==> config.mk <==
export PLATFORM = ihp-sg13g2
export DESIGN_NAME = iterative_multiplier
export DESIGN_NICKNAME = d
export VERILOG_FILES = /design/src/rtl/iterative_multiplier.sv
export SDC_FILE = /design/constraint.sdc
export NUM_CORES = 1
export LEC_CHECK = 0
export BUFFER_PORTS_ARGS = -buffer_cell sg13g2_buf_1
export CAP_MARGIN = 40
export CORE_MARGIN = 18
export CORE_UTILIZATION = 60
export CTS_CLUSTER_DIAMETER = 200
export CTS_CLUSTER_SIZE = 8
export DETAILED_ROUTE_END_ITERATION = 8
export GPL_TIMING_DRIVEN = 0
export PLACE_DENSITY = 0.94
export SKIP_CTS_REPAIR_TIMING = 1
export SYNTH_ARGS = -nofsm -noshare
export SYNTH_HDL_FRONTEND = slang
export SYNTH_SLANG_ARGS = --single-unit
==> constraint.sdc <==
create_clock -name clk -period 5.65 [get_ports clk]
set_input_delay 0.565 -clock clk [delete_from_list [all_inputs] [get_ports clk]]
set_output_delay 0.565 -clock clk [all_outputs]
set_load 0.02 [all_outputs]
==> src/rtl/iterative_multiplier.sv <==
// Multi-cycle shift-add multiplier: WIDTH add/shift iterations on operand magnitudes,
// followed by one sign-fixup cycle. Start/busy/done handshake toward the control unit.
module iterative_multiplier #(
  parameter int WIDTH = 32
) (
  input  logic                 clk,
  input  logic                 reset,
  input  logic                 start,
  input  logic                 is_signed,
  input  logic [WIDTH-1:0]     a,
  input  logic [WIDTH-1:0]     b,
  output logic                 busy,
  output logic                 done,
  output logic [2*WIDTH-1:0]   product
);

  localparam int CW = (WIDTH > 1) ? $clog2(WIDTH) : 1;

  typedef enum logic [1:0] {
    IDLE = 2'd0,
    RUN  = 2'd1,
    SIGN = 2'd2
  } state_t;

  state_t             state, state_next;
  logic [WIDTH-1:0]   mcand;
  logic [WIDTH-1:0]   mplier;
  logic [WIDTH-1:0]   upper;
  logic               neg;
  logic [CW-1:0]      count;

  logic [WIDTH-1:0]   a_mag, b_mag;
  logic [WIDTH:0]     sum;
  logic [2*WIDTH-1:0] acc, result;
  logic               last;

  // The magnitude of the most-negative value still fits unsigned in WIDTH bits.
  always_comb begin
    a_mag  = (is_signed && a[WIDTH-1]) ? -a : a;
    b_mag  = (is_signed && b[WIDTH-1]) ? -b : b;
    sum    = {1'b0, upper} + {1'b0, mcand};
    acc    = {upper, mplier};
    result = neg ? -acc : acc;
    last   = (count == CW'(WIDTH - 1));
  end

  // NOTE: sequential state uses non-blocking assignments so every register
  // samples the pre-edge values, independent of statement order.
  always_ff @(posedge clk or posedge reset) begin
    if (reset) state <= IDLE;
    else       state <= state_next;
  end

  // NOTE: default assignment first so no path leaves state_next unassigned (no latch).
  always_comb begin
    state_next = state;
    case (state)
      IDLE:    if (start) state_next = RUN;
      RUN:     if (last)  state_next = SIGN;
      SIGN:    state_next = IDLE;
      default: state_next = IDLE;
    endcase
  end

  assign busy = (state != IDLE);

  // The carry of each partial sum shifts into the top of upper, so it is never dropped.
  always_ff @(posedge clk or posedge reset) begin
    if (reset) begin
      mcand   <= '0;
      mplier  <= '0;
      upper   <= '0;
      neg     <= 1'b0;
      count   <= '0;
      done    <= 1'b0;
      product <= '0;
    end else begin
      done <= 1'b0;
      case (state)
        IDLE: begin
          if (start) begin
            mcand  <= a_mag;
            mplier <= b_mag;
            upper  <= '0;
            count  <= '0;
            neg    <= is_signed & (a[WIDTH-1] ^ b[WIDTH-1]);
          end
        end
        RUN: begin
          if (mplier[0]) {upper, mplier} <= {sum, mplier[WIDTH-1:1]};
          else           {upper, mplier} <= {1'b0, upper, mplier[WIDTH-1:1]};
          count <= count + 1'b1;
        end
        SIGN: begin
          product <= result;
          done    <= 1'b1;
        end
        default: ;
      endcase
    end
  end

endmodule
Word-level counts from Yosys, hierarchy flattened

Cells that the tools add are included.

Equality and inequality tests: 5
$add $sub $neg: 5
Reduce and logical (&&, ||, !) cells: 8
Mux-type cells: 15
Bitwise logic cells: 2

Operator list:

| kind                                                | count |
|---|---|
| 2-to-1 mux 32 bit                                   | 6 |
| one-hot mux 32 bit (2 select lines)                 | 2 |
| 2-to-1 mux 64 bit                                   | 1 |
| negation 32 bit                                     | 2 |
| negation 64 bit                                     | 1 |
| adder 32 x 32 -> 33 bit                             | 1 |
| one-hot mux 5 bit (2 select lines)                  | 1 |
| AND reduction 2 bit                                 | 3 |
| adder 5 x 1 -> 5 bit, second input constant         | 1 |
| equality test 5 bit, second input constant          | 1 |
| 2-to-1 mux 5 bit                                    | 1 |
| 2-to-1 mux 2 bit                                    | 2 |
| != test 2 bit, second input constant                | 2 |
| one-hot mux 2 bit (2 select lines)                  | 1 |
| nonzero test 2 bit                                  | 2 |
| equality test 2 x 1 -> 1 bit, second input constant | 1 |
| equality test 2 bit, second input constant          | 1 |
| logical AND 1 bit                                   | 2 |
| zero test 2 bit                                     | 1 |
| bitwise AND 1 bit                                   | 1 |
| 2-to-1 mux 1 bit                                    | 1 |
| bitwise XOR 1 bit                                   | 1 |

Bits in registers: 169
Logic and storage cells: 43
Output and inout bits: 66

Logic depth before layout (Yosys ltp)

Depth after elaboration: 4
Mapped depth: 21
Mapped depth without buffers: 16

Least setup slack after synthesis

OpenSTA, ideal clock, no wires.

Path kind: in2reg
Start point: in b[1]
End point: reg mplier[31]
Path slack: 2,713 ps
Library setup time: 138 ps
Buffers on the path: 2
Stages: 18
Arrival: 2,799 ps
Path through: or4_1 -> nor4_1 -> and4_1 -> buf_1 -> nand4_1 -> buf_1 -> or4_1 -> or3_1 -> nor3_1 -> nor2b_1 -> nand2b_1 -> nor3_1 -> nand2b_1 -> nor3_1 -> nand2b_1 -> nor2_1 -> nor4_1 -> nor4_1

Cells in the longest elaborated chain, start to end: 4

RTL lines:

| element                             | RTL line | RTL |
|---|---|---|
| from (decl)                         | 11       | `input logic [WIDTH-1:0] b,` |
| negation 32 bit                     | 40       | `b_mag = (is_signed && b[WIDTH-1]) ? -b : b;` |
| 2-to-1 mux 32 bit                   | 40       |  |
| 2-to-1 mux 32 bit                   | 81       | `if (start) begin` |
| one-hot mux 32 bit (2 select lines) | 79       | `case (state)` |
| to (signal assigned)                | 83       | `mplier <= b_mag;` |
| to (signal assigned)                | 90       | `if (mplier[0]) {upper, mplier} <= {sum, mplier[WIDTH-1:1]};` |
| to (signal assigned)                | 91       | `else {upper, mplier} <= {1'b0, upper, mplier[WIDTH-1:1]};` |
| to (decl)                           | 27       | `logic [WIDTH-1:0] mplier;` |

Every way passes these cells. The select of a mux whose other input is x is not followed.
A chain may end at the register's enable or synchronous reset.

Worst setup path in the final report

Start point: reg mplier[0]
End point: reg product[63]

Cells in the longest elaborated chain, start to end: 2

RTL lines:

| element              | RTL line | RTL |
|---|---|---|
| negation 64 bit      | 43       | `result = neg ? -acc : acc;` |
| 2-to-1 mux 64 bit    | 43       |  |
| to (signal assigned) | 95       | `product <= result;` |
| to (decl)            | 14       | `output logic [2*WIDTH-1:0] product` |

Every way passes these cells.

==> results.md <==
- Status: finished, violations left
- Failing checks: fanout limit
- Tap cells: 0
- Number of diodes: 0
- Register Area: 8279 µm²
- Most common cell in the synthesized netlist: nand2_1
- Hold Path Sink: product[55]
- NetSw: 1.872 mW
- Reg2reg path depth: 21
- Flops & latches, synth: 169
- Pin count of the biggest net entering global routing: 17
- Overflow left after global routing: 0
- Clock power frac: 22.1%
- Cts bufs inserted: 49
- Reg2reg end: product[63]
- Routed len/inst: 30.05 µm
- Power Density: 254.3 nW/µm²
- Final min period: 3.624 ns
- Metal3 wire len: 19,290 µm
- Critical path peak fanout: 8
- All-Layer GR Usage: 13.80%
- H-tree depth: 5
- Power share of the combinational group: 36.5%
- Share of layout cells above drive strength 1: 3.736%
- Post-layout util: 70.49%
- Die Span X: 214.8 µm
- Area Growth Syn to Fin: 16.53%
- Initial Util: 60.50%
- Fin nets: 1,667
- Syn Area/Cell: 14.48 µm²
- Footprint of the multi-input gates: 9584 µm²
- Final WL: 48,260 µm
- Core area: 31,720 µm²
- Worst EP required: 5.90 ns
- Top FF cell, synth: dfrbpq_1
- Slew Limit Fails: 0
- Metal2 wire length: 22,280 µm
- Top-area cell type share of the netlist area: 43.15%
- Setup TNS: 0 ns
- WL Metal4: 6507 µm
- Clock Latency Late Sink: 0.38 ns
- Switching Fraction: 32.92%
- Tot Pwr: 5.687 mW
- Synthesized area: 19,190 µm²
- Max-cap violations: 0
- Initial drt markers: 973
- Filler cell count: 1,348
- Port Buffers: 133
- P_leak: 756.4 nW
- Via count: 11,030
- Non-filler instance count after layout: 1,606
- Vias in the first global route: 10,220
- Clock Sinks: 169
- Final GP Congestion: 0.4984
- Ys Warns: 1
- Flop pwr share: 41.5%
- Antenna viol nets, final: 0
- CTS tree: built
- First-pass GRT wire length: 73,060 µm
- Register area share after synthesis: 43.15%
- Die ar.: 46,160 µm²
- Clock Skew: 0.008028 ns
- WP data arrival: 3.87 ns
- Placed Cells: 1,548
- RSZ-0062 raised after global routing: no
- Clock Path Buffers: 3
- Hold path depth: 2
- I/O pin count: 134
- Startpoint class of the critical path: flop
- Slew margin rel.: 86.77%
- Synth cell count leaders: nand2_1 (207), o21ai_1 (198), dfrbpq_1 (169)
- Hold Startpoint: product[55]
- Final count of negative-setup-slack endpoints: 0
- DRT Pass-1 Iters: 5
- Crit end category: flop
- Clk slew on worst S/H paths: 0.03 ns
- Post-synthesis cell type count: 32
- Mapped Nets: 1,393
- Period utilisation layout: 64.15%
- Internal power: 3.814 mW
- Drt drc: 0
- CTS root buffer: buf_8
- Die H: 214.8 µm
- Vias/cell: 6.870
- Max-fanout violation count: 1
- DR top layer: Metal5
- Worst r2r src: mplier[0]
- Num rows: 47
- Synth area leader: dfrbpq_1
- Final Hold Viols: 0
- Setup slack, reg-to-reg: 2.03 ns
- DP Wirelength: 36,110 µm
- WS Path Type: flop to flop
- Post-Syn Instances: 1,325
- Hold Crit Class: flop to flop
- Fmax: 0.2759 GHz
- Initial antenna violation count: 0
- Slew @ Worst Pin: 0.3317 ns
- Peak supply drop: 3244 µV
- Synth top area cells: dfrbpq_1 (43%), o21ai_1 (9.4%), xnor2_1 (8.2%)
[logic make-up after synthesis]
group / synth area share [%]
DFF: 43.15
muxes: 0.1891
AOI/OAI and AO/OA: 16.44
and+or+nand+nor: 19.76
buffers and inverters: 6.922
xor gates and xnor gates: 13.54
[registers in the layout (all words and copies together), names as in the netlist]
name and cells:
state 2, product 64, done 1, neg 1
upper 32, count 5, mplier 32, mcand 32
[cell type report]
cell class | instances | share of cell area [%]
clock inverter | 9 | 0.2191
sequential | 169 | 37.02
timing repair buffer | 223 | 7.237
inverter | 86 | 2.093
multi-input combinational | 957 | 42.86
buffer | 113 | 3.846
clock buffer | 49 | 6.726
[power by group through the flow]
stage	sequential, mW	clock [mW]	combinational [mW]
final	2.36	1.26	2.07
after global routing	2.38	1.30	2.24
after CTS	2.35	1.25	2.02
after detailed placement	2.36	0	1.96
after global placement	2.36	0	1.78
after floorplan	2.34	0	1.45
[routing by layer]
metal	global-route usage [%]	vias to the layer above
Metal5	0	-
Metal4	2.551	17
Metal3	19.51	915
Metal2	35.07	5003
Metal1	-	5098
[per-stage QoR]
step	setup WS (ns)	hold WS [ns]	cell area (µm²)
finish	2.026	0.2776	22360
global route	1.806	0.2939	22360
CTS	2.088	0.2816	22360
detailed placement	2.082	0.2743	20810
global placement	0.9549	0.2694	20160
floorplan	2.004	0.2791	19190
[cells in the final DEF, fill, tap and decap left out]
master	synthesis	layout
a21o_1	16	16
a21oi_1	38	38
a221oi_1	8	8
a22oi_1	64	64
and2_1	17	17
and3_1	5	5
and4_1	5	5
buf_1	108	331
buf_16	0	16
buf_2	1	1
buf_4	3	3
buf_8	1	34
dfrbpq_1	169	169
inv_1	86	95
mux2_1	2	2
nand2_1	207	207
nand2b_1	18	18
nand3_1	22	22
nand3b_1	6	6
nand4_1	6	6
nor2_1	79	79
nor2_2	1	1
nor2b_1	10	10
nor3_1	26	26
nor3_2	2	2
nor4_1	10	10
nor4_2	3	3
o21ai_1	198	198
or2_1	21	21
or3_1	9	9
or4_1	5	5
xnor2_1	108	108
xor2_1	71	71
[worst max-delay path: stages (launching register included)]
cell and delay, ns:
dfrbpq_1 0.18, buf_8 0.10, or3_1 0.17, buf_4 0.10, nor4_2 0.18, and4_1 0.25, nand4_1 0.23, nor4_2 0.23
nand4_1 0.27, nor4_2 0.19, and4_1 0.22, buf_2 0.10, nand3_1 0.13, buf_4 0.13, nor3_2 0.15, nand3b_1 0.18
or3_1 0.17, buf_4 0.09, nor3_2 0.10, a21oi_1 0.10, xnor2_1 0.15, o21ai_1 0.10
[worst max path at each step]
stage	from	end	slack [ns]	depth (start not counted)
floorplan	reset	count[0]	2.00	1
global placement	reset	product[55]	0.95	2
detailed placement	a[0]	mcand[31]	2.08	18
CTS	mplier[0]	product[63]	2.09	21
global route	mplier[0]	product[63]	1.81	21
finish	mplier[0]	product[63]	2.03	21
Note: power is estimated with default switching activity, not from simulation.
